$ cat src/rtl/mem_port_arbiter_if.sv
// Signal bundle linking the IF/MEM pipeline ports, the memory arbiter and the unified memory.
// The arbiter takes the slave view; the pipeline/memory environment takes the master view.
interface mem_port_arbiter_if #(
   parameter int unsigned ADDR_W = 32,
   parameter int unsigned DATA_W = 32
);
   localparam int unsigned STRB_W = DATA_W / 8;

   // Instruction fetch port
   logic              if_req;
   logic [ADDR_W-1:0] if_addr;
   logic [DATA_W-1:0] if_rdata;
   logic              if_valid;

   // Load/store port
   logic              d_req;
   logic              d_we;
   logic [ADDR_W-1:0] d_addr;
   logic [DATA_W-1:0] d_wdata;
   logic [STRB_W-1:0] d_wstrb;
   logic [DATA_W-1:0] d_rdata;
   logic              d_valid;

   // Pipeline control
   logic              flush;
   logic              stall_if;
   logic              stall_mem;

   // Memory side
   logic              mem_req;
   logic              mem_we;
   logic [ADDR_W-1:0] mem_addr;
   logic [DATA_W-1:0] mem_wdata;
   logic [STRB_W-1:0] mem_wstrb;
   logic [DATA_W-1:0] mem_rdata;
   logic              mem_ack;

   modport slave (
      input  if_req, if_addr, d_req, d_we, d_addr, d_wdata, d_wstrb, flush, mem_rdata, mem_ack,
      output if_rdata, if_valid, d_rdata, d_valid, stall_if, stall_mem,
      output mem_req, mem_we, mem_addr, mem_wdata, mem_wstrb
   );

   modport master (
      output if_req, if_addr, d_req, d_we, d_addr, d_wdata, d_wstrb, flush, mem_rdata, mem_ack,
      input  if_rdata, if_valid, d_rdata, d_valid, stall_if, stall_mem,
      input  mem_req, mem_we, mem_addr, mem_wdata, mem_wstrb
   );
endinterface

$ cat src/rtl/mem_port_arbiter.sv
// Arbitrates one single-ported unified memory between instruction fetch and load/store.
// Data wins by default; a starvation counter forces a fetch grant; flushed fetches are dropped.
module mem_port_arbiter #(
   parameter int unsigned ADDR_W       = 32,
   parameter int unsigned DATA_W       = 32,
   parameter int unsigned STARVE_LIMIT = 4
) (
   input logic               clk,
   input logic               rst,
   mem_port_arbiter_if.slave bus
);
   localparam int unsigned STRB_W = DATA_W / 8;
   localparam int unsigned CNT_W  = $clog2(STARVE_LIMIT + 1);
   localparam logic [CNT_W-1:0] LIMIT = CNT_W'(STARVE_LIMIT);

   typedef enum logic [1:0] {
      StIdle,
      StDWait,
      StIWait,
      StIDrop
   } state_e;

   state_e            r_state;
   logic [CNT_W-1:0]  r_starve_cnt;
   logic              r_if_valid;
   logic              r_d_valid;
   logic [DATA_W-1:0] r_if_rdata;
   logic [DATA_W-1:0] r_d_rdata;
   logic              r_mem_we;
   logic [ADDR_W-1:0] r_mem_addr;
   logic [DATA_W-1:0] r_mem_wdata;
   logic [STRB_W-1:0] r_mem_wstrb;

   state_e            w_state_next;
   logic [CNT_W-1:0]  w_starve_next;
   logic [CNT_W-1:0]  w_starve_inc;
   logic              w_if_valid_next;
   logic              w_d_valid_next;
   logic [DATA_W-1:0] w_if_rdata_next;
   logic [DATA_W-1:0] w_d_rdata_next;
   logic              w_mem_we_next;
   logic [ADDR_W-1:0] w_mem_addr_next;
   logic [DATA_W-1:0] w_mem_wdata_next;
   logic [STRB_W-1:0] w_mem_wstrb_next;
   logic              w_if_elig;
   logic              w_d_elig;
   logic              w_grant_if;
   logic              w_grant_d;

   // A request whose completion pulse is showing this cycle is the one just served.
   assign w_if_elig    = bus.if_req & ~r_if_valid;
   assign w_d_elig     = bus.d_req & ~r_d_valid;
   assign w_starve_inc = (r_starve_cnt == LIMIT) ? r_starve_cnt : r_starve_cnt + CNT_W'(1);

   always_comb begin
      w_state_next     = r_state;
      w_starve_next    = r_starve_cnt;
      w_if_valid_next  = 1'b0;
      w_d_valid_next   = 1'b0;
      w_if_rdata_next  = r_if_rdata;
      w_d_rdata_next   = r_d_rdata;
      w_mem_we_next    = r_mem_we;
      w_mem_addr_next  = r_mem_addr;
      w_mem_wdata_next = r_mem_wdata;
      w_mem_wstrb_next = r_mem_wstrb;
      w_grant_if       = 1'b0;
      w_grant_d        = 1'b0;

      unique case (r_state)
         StIdle: begin
            if (w_if_elig && (r_starve_cnt == LIMIT)) begin
               w_grant_if = 1'b1;
            end else if (w_d_elig) begin
               w_grant_d = 1'b1;
            end else if (w_if_elig) begin
               w_grant_if = 1'b1;
            end

            if (w_grant_if) begin
               w_state_next     = StIWait;
               w_starve_next    = '0;
               w_mem_we_next    = 1'b0;
               w_mem_addr_next  = bus.if_addr;
               w_mem_wdata_next = '0;
               w_mem_wstrb_next = '0;
            end else if (w_grant_d) begin
               w_state_next     = StDWait;
               w_starve_next    = w_if_elig ? w_starve_inc : '0;
               w_mem_we_next    = bus.d_we;
               w_mem_addr_next  = bus.d_addr;
               w_mem_wdata_next = bus.d_wdata;
               w_mem_wstrb_next = bus.d_we ? bus.d_wstrb : '0;
            end
         end

         StDWait: begin
            if (bus.mem_ack) begin
               w_state_next   = StIdle;
               w_d_valid_next = 1'b1;
               // Stores leave the last load result untouched.
               if (!r_mem_we) begin
                  w_d_rdata_next = bus.mem_rdata;
               end
            end
         end

         StIWait: begin
            if (bus.mem_ack) begin
               w_state_next = StIdle;
               if (!bus.flush) begin
                  w_if_valid_next = 1'b1;
                  w_if_rdata_next = bus.mem_rdata;
               end
            end else if (bus.flush) begin
               w_state_next = StIDrop;
            end
         end

         StIDrop: begin
            if (bus.mem_ack) begin
               w_state_next = StIdle;
            end
         end

         default: begin
            w_state_next = StIdle;
         end
      endcase
   end

   always_ff @(posedge clk) begin
      if (rst) begin
         r_state      <= StIdle;
         r_starve_cnt <= '0;
         r_if_valid   <= 1'b0;
         r_d_valid    <= 1'b0;
         r_if_rdata   <= '0;
         r_d_rdata    <= '0;
         r_mem_we     <= 1'b0;
         r_mem_addr   <= '0;
         r_mem_wdata  <= '0;
         r_mem_wstrb  <= '0;
      end else begin
         r_state      <= w_state_next;
         r_starve_cnt <= w_starve_next;
         r_if_valid   <= w_if_valid_next;
         r_d_valid    <= w_d_valid_next;
         r_if_rdata   <= w_if_rdata_next;
         r_d_rdata    <= w_d_rdata_next;
         r_mem_we     <= w_mem_we_next;
         r_mem_addr   <= w_mem_addr_next;
         r_mem_wdata  <= w_mem_wdata_next;
         r_mem_wstrb  <= w_mem_wstrb_next;
      end
   end

   assign bus.mem_req   = (r_state != StIdle);
   assign bus.mem_we    = r_mem_we;
   assign bus.mem_addr  = r_mem_addr;
   assign bus.mem_wdata = r_mem_wdata;
   assign bus.mem_wstrb = r_mem_wstrb;

   assign bus.if_valid  = r_if_valid;
   assign bus.if_rdata  = r_if_rdata;
   assign bus.d_valid   = r_d_valid;
   assign bus.d_rdata   = r_d_rdata;

   assign bus.stall_if  = bus.if_req & ~r_if_valid;
   assign bus.stall_mem = bus.d_req & ~r_d_valid;
endmodule
$ cat src/flat_wrapper.sv
// flat-port wrapper written by rule: the top's interface ports become plain ports
module mem_port_arbiter_flat 
#(
   parameter int unsigned ADDR_W       = 32,
   parameter int unsigned DATA_W       = 32,
   parameter int unsigned STARVE_LIMIT = 4
)
  (clk, rst, bus_if_req, bus_if_addr, bus_d_req, bus_d_we, bus_d_addr, bus_d_wdata, bus_d_wstrb, bus_flush, bus_mem_rdata, bus_mem_ack, bus_if_rdata, bus_if_valid, bus_d_rdata, bus_d_valid, bus_stall_if, bus_stall_mem, bus_mem_req, bus_mem_we, bus_mem_addr, bus_mem_wdata, bus_mem_wstrb);
  mem_port_arbiter_if #(.ADDR_W(ADDR_W), .DATA_W(DATA_W)) bus_i ();
  input logic clk;
  input logic rst;
  input wire logic [$bits(bus_i.if_req)-1:0] bus_if_req;
  input wire logic [$bits(bus_i.if_addr)-1:0] bus_if_addr;
  input wire logic [$bits(bus_i.d_req)-1:0] bus_d_req;
  input wire logic [$bits(bus_i.d_we)-1:0] bus_d_we;
  input wire logic [$bits(bus_i.d_addr)-1:0] bus_d_addr;
  input wire logic [$bits(bus_i.d_wdata)-1:0] bus_d_wdata;
  input wire logic [$bits(bus_i.d_wstrb)-1:0] bus_d_wstrb;
  input wire logic [$bits(bus_i.flush)-1:0] bus_flush;
  input wire logic [$bits(bus_i.mem_rdata)-1:0] bus_mem_rdata;
  input wire logic [$bits(bus_i.mem_ack)-1:0] bus_mem_ack;
  output wire logic [$bits(bus_i.if_rdata)-1:0] bus_if_rdata;
  output wire logic [$bits(bus_i.if_valid)-1:0] bus_if_valid;
  output wire logic [$bits(bus_i.d_rdata)-1:0] bus_d_rdata;
  output wire logic [$bits(bus_i.d_valid)-1:0] bus_d_valid;
  output wire logic [$bits(bus_i.stall_if)-1:0] bus_stall_if;
  output wire logic [$bits(bus_i.stall_mem)-1:0] bus_stall_mem;
  output wire logic [$bits(bus_i.mem_req)-1:0] bus_mem_req;
  output wire logic [$bits(bus_i.mem_we)-1:0] bus_mem_we;
  output wire logic [$bits(bus_i.mem_addr)-1:0] bus_mem_addr;
  output wire logic [$bits(bus_i.mem_wdata)-1:0] bus_mem_wdata;
  output wire logic [$bits(bus_i.mem_wstrb)-1:0] bus_mem_wstrb;
  assign bus_i.if_req = bus_if_req;
  assign bus_i.if_addr = bus_if_addr;
  assign bus_i.d_req = bus_d_req;
  assign bus_i.d_we = bus_d_we;
  assign bus_i.d_addr = bus_d_addr;
  assign bus_i.d_wdata = bus_d_wdata;
  assign bus_i.d_wstrb = bus_d_wstrb;
  assign bus_i.flush = bus_flush;
  assign bus_i.mem_rdata = bus_mem_rdata;
  assign bus_i.mem_ack = bus_mem_ack;
  assign bus_if_rdata = bus_i.if_rdata;
  assign bus_if_valid = bus_i.if_valid;
  assign bus_d_rdata = bus_i.d_rdata;
  assign bus_d_valid = bus_i.d_valid;
  assign bus_stall_if = bus_i.stall_if;
  assign bus_stall_mem = bus_i.stall_mem;
  assign bus_mem_req = bus_i.mem_req;
  assign bus_mem_we = bus_i.mem_we;
  assign bus_mem_addr = bus_i.mem_addr;
  assign bus_mem_wdata = bus_i.mem_wdata;
  assign bus_mem_wstrb = bus_i.mem_wstrb;
  mem_port_arbiter #(.ADDR_W(ADDR_W), .DATA_W(DATA_W), .STARVE_LIMIT(STARVE_LIMIT)) u_core (.clk(clk), .rst(rst), .bus(bus_i));
endmodule
$ cat config.mk
export PLATFORM = ihp-sg13g2
export DESIGN_NAME = mem_port_arbiter_flat
export DESIGN_NICKNAME = d
export VERILOG_FILES = /design/src/rtl/mem_port_arbiter_if.sv /design/src/rtl/mem_port_arbiter.sv /design/src/flat_wrapper.sv
export SDC_FILE = /design/constraint.sdc
export NUM_CORES = 1
export LEC_CHECK = 0
export CAP_MARGIN = 10
export CORE_MARGIN = 25
export CORE_UTILIZATION = 30
export CTS_CLUSTER_SIZE = 5
export DETAILED_ROUTE_END_ITERATION = 10
export DONT_BUFFER_PORTS = 1
export PLACE_DENSITY = 0.47
export SLEW_MARGIN = 15
export SYNTH_ARGS = -nofsm -noshare
export SYNTH_HDL_FRONTEND = slang
export SYNTH_SLANG_ARGS = --single-unit
$ cat constraint.sdc
create_clock -name clk -period 1.31 [get_ports clk]
set_input_delay 0.3275 -clock clk [delete_from_list [all_inputs] [get_ports clk]]
set_output_delay 0.3275 -clock clk [all_outputs]
set_load 0.01 [all_outputs]
### Word-level counts from Yosys, hierarchy flattened

Cells that the tools add are included.

| storage, ports and cells | value |
|---|---|
| flip-flop bits (word level) | 140 |
| bits in latches | 0 |
| RAM bits | 0 |
| bits in read-only memories | 0 |
| output and inout bits | 138 |
| word-level logic and storage cells | 68 |
| memories kept | 0 |

| operators by class | value |
|---|---|
| $add $sub $neg | 1 |
| $mul | 0 |
| div/mod/pow operators | 0 |
| $lt $le $gt $ge | 0 |
| equality and inequality tests | 8 |
| shift operators | 0 |
| mux-type cells | 28 |
| bitwise gates (word level) | 9 |
| reduce and logical (&&, ||, !) cells | 12 |

Operators with widths:

| operator | number |
|---|---|
| $mux 32 | 4 |
| $mux 3 | 4 |
| $mux 4 | 3 |
| $reduce_and 3->1 | 4 |
| $mux 1 | 11 |
| $mux 2 | 5 |
| $ne 3x3->1 const B | 3 |
| $not 1->1 | 7 |
| $pmux 2 s3 | 1 |
| $eq 2x2->1 const B | 2 |
| $reduce_bool 2->1 | 2 |
| $reduce_or 2->1 | 2 |
| $add 3x1->3 const B | 1 |
| $eq 3x3->1 const B | 1 |
| $reduce_or 3->1 | 1 |
| $and 1x1->1 | 2 |
| $eq 2x1->1 const B | 1 |
| $logic_not 2->1 | 1 |
| $ne 2x1->1 const B | 1 |
| $reduce_and 2->1 | 1 |
| $logic_and 1x1->1 | 1 |

### Depth between registers and ports, before layout

Gate-level depths: netlist of run 1.

| logic depth | value |
|---|---|
| depth after elaboration | 8 |
| depth in mapped cells | 9 |

### Worst setup path before layout of run 1

Ideal clock, no wire load.

| timing path | value |
|---|---|
| path kind | input -> register |
| from | input port bus_d_req |
| to | register u_core.r_mem_addr[10], in the netlist u_core.bus.mem_addr[10] |
| library setup time | 0.119 ns |
| arrival | 1.097 ns |
| path slack | 0.094 ns |
| stages | 8 |
| buffers on the path | 2 |
| cell sequence | nand2b_1 > inv_2 > o21ai_1 > nand2_1 > buf_4 > buf_4 > mux2_1 > a21o_1 |

| on the way | value |
|---|---|
| longest elaborated chain between the ends | 6 |
| elaborated cells between the ends (all ways) | 10 |
| those cells by class | 7 x mux; 1 x bitwise; 2 x reduce/logical |

RTL lines:

| what | RTL line | source |
|---|---|---|
| from (decl) | flat_wrapper.sv:14 | `input wire logic [$bits(bus_i.d_req)-1:0] bus_d_req;` |
| $and 1x1->1 * | -- |  |
| net bus_stall_mem | flat_wrapper.sv:27 | `output wire logic [$bits(bus_i.stall_mem)-1:0] bus_stall_mem;` |
| $mux 1 | mem_port_arbiter.sv:73 | `end else if (w_d_elig) begin` |
| $mux 1 | mem_port_arbiter.sv:71 | `if (w_if_elig && (r_starve_cnt == LIMIT)) begin` |
| $mux 1 | mem_port_arbiter.sv:69 | `unique case (r_state)` |
| $reduce_bool 2->1 (no line) | -- |  |
| $reduce_and 2->1 (no line) | -- |  |
| to (signal assigned) | mem_port_arbiter.sv:151 | `r_mem_addr <= w_mem_addr_next;` |
| to (decl) | mem_port_arbiter.sv:30 | `logic [ADDR_W-1:0] r_mem_addr;` |

The timed path passes the listed nets; every way through them passes the cells marked *. The select of a mux whose other input is x is not followed.
A chain may end at the register's enable or synchronous reset.

### Worst setup path in the final report of run 1

| timing path | value |
|---|---|
| from | register u_core.r_d_valid, in the netlist u_core.bus.d_valid |
| to | register u_core.r_mem_addr[0], in the netlist u_core.bus.mem_addr[0] |

| on the way | value |
|---|---|
| longest elaborated chain between the ends | 7 |
| elaborated cells between the ends (all ways) | 11 |
| those cells by class | 7 x mux; 2 x bitwise; 2 x reduce/logical |

RTL lines:

| what | RTL line | source |
|---|---|---|
| from (decl) | mem_port_arbiter.sv:26 | `logic r_d_valid;` |
| from (signal assigned) | mem_port_arbiter.sv:147 | `r_d_valid <= w_d_valid_next;` |
| $not 1->1 * | mem_port_arbiter.sv:52 | `assign w_d_elig = bus.d_req & ~r_d_valid;` |
| $and 1x1->1 * | mem_port_arbiter.sv:52 |  |
| $mux 1 | mem_port_arbiter.sv:73 |  |
| $mux 1 | mem_port_arbiter.sv:71 |  |
| $mux 1 | mem_port_arbiter.sv:69 |  |
| $reduce_bool 2->1 (no line) | -- |  |
| $reduce_and 2->1 (no line) | -- |  |

Every way passes the cells marked *; elsewhere a longest branch is shown, timed or not. The select of a mux whose other input is x is not followed.

==> results.sh, run 1 <==
export IMPL_ff2ff_setup_slack_ns=0.07
export IMPL_dieArea_mm2=0.0596
export IMPL_cp_slowest_cell="dfrbpq_1"
export IMPL_hold_viol=0
export IMPL_synth_main_ff_cell="dfrbpq_1"
export IMPL_ys_ff_latch=140
export IMPL_routabilityCongestion=0.620
export IMPL_synth_area_leaders="dfrbpq_1, nand2_1, a21oi_1"
export IMPL_die_h_um=244
export IMPL_drive_above_1_share_pct=12.0
export IMPL_insertion_delay_ns=0.38
export IMPL_worstMarginPinSlew_ns=0.195
export IMPL_synth_distinct_cells=25
export IMPL_drtIter0Drc=245
export IMPL_period_share_pct=94.3
export IMPL_synth_top_area_share_pct=60.7
export IMPL_leakagePower_nw=1460
export IMPL_hold_end="u_core.bus.d_rdata[4]"
export IMPL_path_max_fanout=8
export IMPL_cts_root_buffer="buf_8"
export IMPL_grt_pass1_vias=5110
export IMPL_grt_remaining_overflow=0
export IMPL_path_cells="nand2b_2 > inv_2 > o21ai_1 > nand2_2 > buf_8 > buf_4 > buf_8 > buf_4 > mux2_1 > a21o_1"
export IMPL_cts_tree="built"
export IMPL_wirelength_um=29800
export IMPL_seq_area_mm2=0.00686
export IMPL_reg2reg_from="u_core.bus.d_valid"
export IMPL_min_delay_path_class="primary input to register"
export IMPL_slowest_delay_ns=0.18
export IMPL_clock_sinks=140
export IMPL_cts_made_buffers=49
export IMPL_portBuffers=0
export IMPL_yosysWarnings=1
export IMPL_grt_start_max_net_pins=74
export IMPL_cts_path_max_buffers=3
export IMPL_clock_fmax_mhz=810
export IMPL_peakVddDrop_uv=20800
export IMPL_clock_skew_ns=0.0248
export IMPL_grt_pass1_wl_um=41900
export IMPL_reg2reg_to="u_core.bus.mem_addr[0]"
export IMPL_violations="max-fanout violations"
export IMPL_io_pins=277
export IMPL_diodes=0
export IMPL_setup_viol=0
export IMPL_syn_area_mm2=0.0113
export IMPL_startpoint_type="register"
export IMPL_dp_hpwl_um=24200
export IMPL_num_vias=4689
export IMPL_drv_fanout=1
export IMPL_worstHoldStart="rst"
export IMPL_worstSetupPathType="register to register"
export IMPL_areaGrowthSynthToFinish_pct=29.9
export IMPL_dpl_instance_area_mm2=0.0127
export IMPL_slew_headroom_pct=92.2
export IMPL_status="finished, violations left"
export IMPL_nWellTaps=0
export IMPL_synth_seq_area_share_pct=60.7
export IMPL_final_area_mm2=0.0147
export IMPL_initial_core_util_pct=30.9
export IMPL_wl_per_cell_um=33.7
export IMPL_cp_arrival_ns=1.50
export IMPL_cap_violations=0
export IMPL_required_ns=1.58
export IMPL_n_fill_cell=2254
export IMPL_layout_min_cycle_time_ns=1.24
export IMPL_drc=0
export IMPL_hold_depth=1
export IMPL_nNetsFinal=1012
export IMPL_cellPowerDensity_mw_per_mm2=829
export IMPL_drtAntennaViolNets=0
export IMPL_h_tree_depth=5
export IMPL_synth_cells=630
export IMPL_multi_input_area_mm2=0.00381
export IMPL_viasPerCell=5.31
export IMPL_avgSynthCellArea_um2=17.9
export IMPL_core_area_mm2=0.0366
export IMPL_synth_area_leader_cell="dfrbpq_1"
export IMPL_maxSlewViolCount=0
export IMPL_rsz0062_at_grt="true"
export IMPL_placement_setup_worst_slack_ns=-0.130
export IMPL_end_kind="register"
export IMPL_grt_antenna_before_repair=0
export IMPL_reg2regPathDepth=10
export IMPL_path_clk_slew_ns=0.03
export IMPL_setup_slack_ns=0.0749
export IMPL_track_usage_pct=6.51
export IMPL_die_x_um=244
export IMPL_num_rows=50
export IMPL_dr_pass1_iters=5
## critical path, delay by kind of cell, from the launching register on
family / cells / cell delay [ns]
buffers and inverters: 5 / 0.43
AO/OA/AOI/OAI: 2 / 0.19
flip-flops: 1 / 0.18
AND/OR/NAND/NOR: 2 / 0.18
multiplexers: 1 / 0.16
## power by group
part | total, mW | switching (mW) | internal [mW]
logic | 0.635 | 0.318 | 0.317
registers | 6.31 | 0.192 | 6.12
clock network | 5.23 | 1.58 | 3.65
## per-layer routing
| layer | global-route usage, % | up-vias | share of wire [%] | wire [um] |
|---|---|---|---|---|
| Metal1 | - | 2515 | - | - |
| Metal2 | 14.2 | 2146 | 48 | 14200 |
| Metal3 | 12.1 | 28 | 52 | 15400 |
| Metal4 | 0 | 0 | 0.57 | 171 |
| Metal5 | 0 | - | 0 | 0 |
## per-stage QoR
step           hold slack (ns)  total power, mW  TNS, ns  instances  util [%]
6_report                0.0225             12.2        0        883      40.2
5_1_grt               0.000810             12.6   -0.104        883      40.2
2_1_floorplan            0.287             6.68        0        769         -
3_5_place_dp             0.319             6.93    -3.41        797      34.7
3_3_place_gp             0.315             6.92    -1.80        797      34.7
4_1_cts                 0.0320             12.2        0        858      39.0
## cells in the final DEF (no fill, tap or decap), types with 20 or more instances in the layout
cell type	netlist	layout
and2_1	32	32
a21o_1	32	32
tiehi	1	140
buf_1	23	39
a21oi_1	67	67
o21ai_1	43	43
buf_2	8	20
buf_8	3	44
inv_1	39	51
nand2_1	173	171
dfrbpq_1	140	138
mux2_1	32	32
## area by class of cell
class / count / area share [%]
clock buffers: 49 / 10.2
clock inverters: 12 / 0.445
repair buffers: 95 / 8.18
flip-flops and latches: 140 / 46.7
multi-input cells: 406 / 25.9
tie cells: 140 / 6.92
inverters: 41 / 1.57
## worst max path at each step
| stage | from | end | slack (ns) | cells after the start |
|---|---|---|---|---|
| 2_1_floorplan | bus_d_req | u_core.bus.mem_addr[10] | 0.09 | 8 |
| 3_3_place_gp | bus_d_req | u_core.bus.mem_wstrb[2] | -0.07 | 11 |
| 3_5_place_dp | bus_d_req | u_core.bus.mem_wdata[7] | -0.13 | 11 |
| 4_1_cts | u_core.bus.d_valid | u_core.bus.mem_wdata[7] | 0.009 | 11 |
| 5_1_grt | u_core.r_starve_cnt[2] | u_core.bus.mem_wdata[7] | -0.02 | 10 |
| 6_report | u_core.bus.d_valid | u_core.bus.mem_addr[0] | 0.07 | 10 |
## flip-flops by register name, indices dropped and copies added (netlist names)
| name | flops |
|---|---|
| u_core.r_starve_cnt | 3 |
| u_core.bus.mem_wstrb | 4 |
| u_core.bus.mem_wdata | 32 |
| u_core.bus.d_valid | 1 |
| u_core.bus.if_valid | 1 |
| u_core.bus.mem_addr | 32 |
| u_core.bus.if_rdata | 32 |
| u_core.bus.d_rdata | 32 |
| u_core.bus.mem_we | 1 |
| u_core.r_state | 2 |
## synthesized netlist by cell type (3+ instances only)
library cell / instances
nand2_1: 173
dfrbpq_1: 140
a21oi_1: 67
o21ai_1: 43
inv_1: 39
a21o_1: 32
and2_1: 32
mux2_1: 32
buf_1: 23
nor2_1: 11
buf_2: 8
buf_4: 8
a22oi_1: 3
buf_8: 3
nand3_1: 3
## repair_timing
item,4_1_cts,5_1_grt
hold endpoints to repair,0,15
gates resized for setup,1,27
endpoints found under the setup margin,5,68
pin swaps,0,8
setup buffers,0,13
hold buffers,0,12
## cell families (layout without fill, tap and decap cells)
logic type             Yosys count  after routing  share of synthesized area (%)
and+or+nand+nor                229            229                           15.6
AOI/OAI and AO/OA              145            145                           12.7
DFF                            140            140                           60.7
buffers and inverters           83            197                           5.78
muxes                           32             32                           5.14
other                            1            140                         0.0642
(Power assumes the default switching activity.)
==> inputs of run 2 (changes only) <==
--- a/config.mk
+++ b/config.mk
@@ -12,7 +12,7 @@
 export DETAILED_ROUTE_END_ITERATION = 10
 export DONT_BUFFER_PORTS = 1
 export PLACE_DENSITY = 0.47
-export SLEW_MARGIN = 15
+export RECOVER_POWER = 50
 export SYNTH_ARGS = -nofsm -noshare
 export SYNTH_HDL_FRONTEND = slang
 export SYNTH_SLANG_ARGS = --single-unit
==> results.sh, run 2 (synthesis gave the netlist of run 1 again) <==
export IMPL_viasPerCell=5.31
export IMPL_drive_above_1_share_pct=11.9
export IMPL_route_metal4_wl_um=164
export IMPL_cts_path_max_buffers=3
export IMPL_worstMarginPinSlew_ns=0.230
export IMPL_layout_min_cycle_time_ns=1.24
export IMPL_h_tree_depth=5
export IMPL_routabilityCongestion=0.620
export IMPL_cts_tree="built"
export IMPL_dieArea_mm2=0.0596
export IMPL_clock_skew_ns=0.0244
export IMPL_die_h_um=244
export IMPL_track_usage_pct=6.51
export IMPL_rsz0062_at_grt="true"
export IMPL_required_ns=1.58
export IMPL_period_share_pct=94.3
export IMPL_n_fill_cell=2253
export IMPL_reg2reg_from="u_core.bus.d_valid"
export IMPL_areaGrowthSynthToFinish_pct=29.9
export IMPL_wl_per_cell_um=33.7
export IMPL_violations="max-fanout violations"
export IMPL_crit_path_start="u_core.bus.d_valid"
export IMPL_final_cell_mix="nand2_1, tiehi, dfrbpq_1, a21oi_1, inv_1"
export IMPL_wl_metal3_um=15400
export IMPL_cts_root_buffer="buf_8"
export IMPL_diodes=0
export IMPL_status="finished, violations left"
export IMPL_worstSetupPathType="register to register"
export IMPL_cellPowerDensity_mw_per_mm2=829
export IMPL_setup_slack_ns=0.0745
export IMPL_setup_viol=0
export IMPL_min_delay_path_class="primary input to register"
export IMPL_path_clk_slew_ns=0.03
export IMPL_die_x_um=244
export IMPL_grt_pass1_wl_um=41900
export IMPL_grt_start_max_net_pins=74
export IMPL_cts_made_buffers=49
export IMPL_nNetsFinal=1012
export IMPL_drtIter0Drc=244
export IMPL_num_rows=50
export IMPL_grt_pass1_vias=5110
export IMPL_reg2reg_to="u_core.bus.mem_addr[0]"
export IMPL_grt_remaining_overflow=0
export IMPL_peakVddDrop_uv=20800
export IMPL_drc=0
export IMPL_placement_setup_worst_slack_ns=-0.130
export IMPL_maxSlewViolCount=0
export IMPL_startpoint_type="register"
export IMPL_dp_hpwl_um=24200
export IMPL_drv_fanout=1
export IMPL_mostFrequentLayoutCell="nand2_1"
export IMPL_crit_end="u_core.bus.mem_addr[0]"
export IMPL_dp_cells=797
export IMPL_clock_fmax_mhz=809
export IMPL_insertion_delay_ns=0.38
export IMPL_drtAntennaViolNets=0
export IMPL_grt_antenna_before_repair=0
export IMPL_initial_core_util_pct=30.9
export IMPL_clock_sinks=140
export IMPL_cap_violations=0
export IMPL_cp_arrival_ns=1.50
export IMPL_routed_top_layer="Metal5"
export IMPL_nWellTaps=0
export IMPL_wirelength_um=29800
export IMPL_ff2ff_setup_slack_ns=0.07
export IMPL_dr_pass1_iters=5
export IMPL_portBuffers=0
export IMPL_leakagePower_nw=1460
export IMPL_core_area_mm2=0.0366
export IMPL_instances_no_fill=883
export IMPL_hold_ws_ns=0.0225
export IMPL_hold_viol=0
export IMPL_reg2regPathDepth=10
export IMPL_metal2_length_um=14200
export IMPL_slew_headroom_pct=90.8
export IMPL_end_kind="register"
export IMPL_path_max_fanout=8
export IMPL_io_pins=277
export IMPL_num_vias=4693
[run 2: layer usage]
metal / up-vias / GRT usage [%]
Metal1: 2515 / -
Metal2: 2148 / 14.2
Metal4: 2 / 0
Metal3: 28 / 12.1
Metal5: - / 0
[run 2: metrics by stage]
step | utilization [%] | TNS (ns) | cell area [um2] | total power, mW
after floorplan | - | 0 | 12300 | 6.68
after global placement | 34.7 | -1.80 | 12700 | 6.92
after detailed placement | 34.7 | -3.41 | 12700 | 6.93
after CTS | 39.0 | 0 | 14300 | 12.2
after global routing | 40.2 | -0.104 | 14700 | 12.6
final | 40.2 | 0 | 14700 | 12.2
[run 2: area by class of cell]
| cell class | count | area (um2) | area share (%) |
|---|---|---|---|
| clock buffers | 49 | 1500 | 10.2 |
| clock inverters | 12 | 65.3 | 0.445 |
| inverters | 41 | 230 | 1.57 |
| multi-input cells | 406 | 3810 | 25.9 |
| flip-flops and latches | 140 | 6860 | 46.7 |
| tie cells | 140 | 1020 | 6.92 |
| repair buffers | 95 | 1200 | 8.17 |
[run 2: critical path, stage by stage, from the launching register on]
cell and delay [ns]:
dfrbpq_1 0.18, nand2b_2 0.12, inv_2 0.04, o21ai_1 0.07, nand2_2 0.06, buf_8 0.08, buf_4 0.11, buf_8 0.09
buf_4 0.11, mux2_1 0.16, a21o_1 0.12
[run 2: what timing repair did]
action / in CTS / in global routing
gates resized for setup: 1 / 27
setup endpoints to repair: 5 / 68
pin swaps: 0 / 8
hold endpoints to repair: 0 / 15
hold buffers: 0 / 12
setup buffers: 0 / 13
[run 2: worst min path at each step]
stage | from | end | cells after the start | slack [ns]
final | rst | u_core.bus.d_rdata[4] | 1 | 0.02
after global routing | bus_d_wdata[0] | u_core.bus.mem_wdata[0] | 2 | 0.0008
after CTS | rst | u_core.bus.if_rdata[2] | 1 | 0.03
after detailed placement | u_core.r_state[1] | u_core.r_state[1] | 2 | 0.32
after global placement | u_core.r_state[1] | u_core.r_state[1] | 2 | 0.31
after floorplan | u_core.bus.mem_wstrb[0] | u_core.bus.mem_wstrb[0] | 2 | 0.29
[run 2: report_power, final]
group | switching [mW] | total (mW) | internal, mW
Clock | 1.58 | 5.23 | 3.65
Sequential | 0.192 | 6.31 | 6.12
Combinational | 0.318 | 0.634 | 0.316
==> inputs of run 3 (changes only) <==
--- a/config.mk
+++ b/config.mk
@@ -5,13 +5,15 @@
 export SDC_FILE = /design/constraint.sdc
 export NUM_CORES = 1
 export LEC_CHECK = 0
+export ABC_CLOCK_PERIOD_IN_PS = 1310
 export CAP_MARGIN = 10
 export CORE_MARGIN = 25
-export CORE_UTILIZATION = 30
+export CORE_UTILIZATION = 45
 export CTS_CLUSTER_SIZE = 5
 export DETAILED_ROUTE_END_ITERATION = 10
 export DONT_BUFFER_PORTS = 1
-export PLACE_DENSITY = 0.47
+export MAX_ROUTING_LAYER = Metal4
+export PLACE_DENSITY = 0.65
 export RECOVER_POWER = 50
 export SYNTH_ARGS = -nofsm -noshare
 export SYNTH_HDL_FRONTEND = slang
==> results.sh, run 3 (synthesis gave the netlist of run 1 again) <==
export IMPL_path_depth=12
export IMPL_nNetsFinal=994
export IMPL_path_max_fanout=8
export IMPL_clock_sinks=140
export IMPL_p_int_mw=10.0
export IMPL_mostFrequentLayoutCell="nand2_1"
export IMPL_dieArea_mm2=0.0435
export IMPL_num_rows=41
export IMPL_hold_ws_ns=0.0240
export IMPL_routabilityCongestion=0.796
export IMPL_setup_viol=0
export IMPL_power_switching_mw=2.00
export IMPL_hold_viol=0
export IMPL_fin_tns_setup_ns=0
export IMPL_nWellTaps=0
export IMPL_io_pins=277
export IMPL_core_area_mm2=0.0245
export IMPL_peakVddDrop_uv=14600
export IMPL_cp_slowest_cell="dfrbpq_1"
export IMPL_diodes=0
export IMPL_path_cells="nand2b_2 > inv_2 > o21ai_1 > nand2_2 > buf_8 > buf_16 > buf_16 > buf_16 > nand2_2 > buf_8 > buf_8 > o21ai_1"
export IMPL_period_share_pct=93.3
export IMPL_min_delay_path_class="primary input to register"
export IMPL_rsz0062_at_grt="false"
export IMPL_drc=0
export IMPL_grt_antenna_before_repair=0
export IMPL_final_cell_mix="nand2_1, tiehi, dfrbpq_1, a21oi_1, inv_1"
export IMPL_slew_headroom_pct=91.4
export IMPL_maxSlewViolCount=0
export IMPL_clock_skew_ns=0.0101
export IMPL_dp_hpwl_um=22800
export IMPL_h_tree_depth=5
export IMPL_hold_depth=1
export IMPL_initial_core_util_pct=46.2
export IMPL_n_fill_cell=1268
export IMPL_die_h_um=208
export IMPL_wl_per_cell_um=31.7
export IMPL_end_kind="register"
export IMPL_num_vias=4631
export IMPL_cts_made_buffers=49
export IMPL_drtIter0Drc=209
export IMPL_die_x_um=208
export IMPL_seqPwrFrac_pct=52.4
export IMPL_combPwrFrac_pct=4.9
export IMPL_crit_buf_inv=7
export IMPL_drtAntennaViolNets=0
export IMPL_viasPerCell=5.35
export IMPL_grt_pass1_vias=4823
export IMPL_worstMarginPinSlew_ns=0.215
export IMPL_p_sw_share_pct=16.6
export IMPL_areaGrowthSynthToFinish_pct=27.3
export IMPL_cts_tree="built"
export IMPL_violations="max-fanout violations"
export IMPL_reg2regPathDepth=12
export IMPL_clockPowerShare_pct=42.7
export IMPL_dr_pass1_iters=4
export IMPL_grt_remaining_overflow=0
export IMPL_crit_family="buffers and inverters"
export IMPL_leakagePower_nw=724
export IMPL_layout_min_cycle_time_ns=1.22
export IMPL_cap_violations=0
export IMPL_cts_path_max_buffers=3
export IMPL_path_clk_slew_ns=0.03
export IMPL_grt_pass1_wl_um=38700
export IMPL_grt_start_max_net_pins=74
export IMPL_insertion_delay_ns=0.37
export IMPL_startpoint_type="register"
export IMPL_drive_above_1_share_pct=10.1
export IMPL_cp_arrival_ns=1.45
export IMPL_cts_root_buffer="buf_8"
export IMPL_status="finished, violations left"
export IMPL_wirelength_um=27400
export IMPL_required_ns=1.53
export IMPL_clock_fmax_mhz=818
export IMPL_worstSetupPathType="register to register"
export IMPL_cellPowerDensity_mw_per_mm2=837
export IMPL_drv_fanout=1
export IMPL_portBuffers=0
export IMPL_slowest_delay_ns=0.17
export IMPL_track_usage_pct=11.3
## run 3: layer usage
| layer | global-route usage [%] | routed length, um | vias to the layer above |
|---|---|---|---|
| Metal3 | 14.0 | 13100 | 66 |
| Metal4 | 0 | 244 | 0 |
| Metal2 | 19.3 | 14000 | 2085 |
| Metal5 | - | 0 | - |
| Metal1 | - | - | 2480 |
## run 3: worst paths after layout
kind                                          startpoint                       end  slack [ns]
worst max-delay path                  u_core.bus.d_valid  u_core.bus.mem_wdata[18]        0.09
worst min-delay path                                 rst     u_core.bus.d_rdata[5]        0.02
worst max register to register        u_core.bus.d_valid  u_core.bus.mem_wdata[18]        0.09
worst min register to register  u_core.bus.mem_wdata[10]  u_core.bus.mem_wdata[10]        0.32
## run 3: area by class of cell
class                           count  area [um2]  area share (%)
Sequential cell                   140        6860            47.7
Multi-Input combinational cell    406        3800            26.4
Clock buffer                       49        1500            10.5
Tie cell                          140        1020            7.06
Timing Repair Buffer               77         916            6.37
Inverter                           41         227            1.58
Clock inverter                     12        65.3           0.454
## run 3: per-stage QoR
step / std cells / setup slack (ns) / cell area [um2] / power, mW / utilization (%)
after global routing: 865 / 0.00204 / 14400 / 12.4 / 58.8
after global placement: 795 / -0.101 / 12700 / 6.90 / 51.9
after CTS: 859 / 0.0119 / 14300 / 12.1 / 58.5
after floorplan: 769 / 0.0937 / 12300 / 6.68 / -
final: 865 / 0.0880 / 14400 / 12.0 / 58.8
after detailed placement: 796 / -0.161 / 12700 / 6.93 / 52.0
## run 3: timing repair
item	in CTS	in global routing
setup buffers	2	6
pin swaps	3	4
setup endpoints to repair	43	38
hold buffers	0	0
resized for setup	2	5
## run 3: power groups by stage
stage,Sequential [mW],Clock [mW],Combinational [mW]
6_report,6.31,5.15,0.585
5_1_grt,6.34,5.40,0.653
4_1_cts,6.32,5.21,0.569
3_5_place_dp,6.37,0,0.562
3_3_place_gp,6.36,0,0.542
2_1_floorplan,6.27,0,0.409
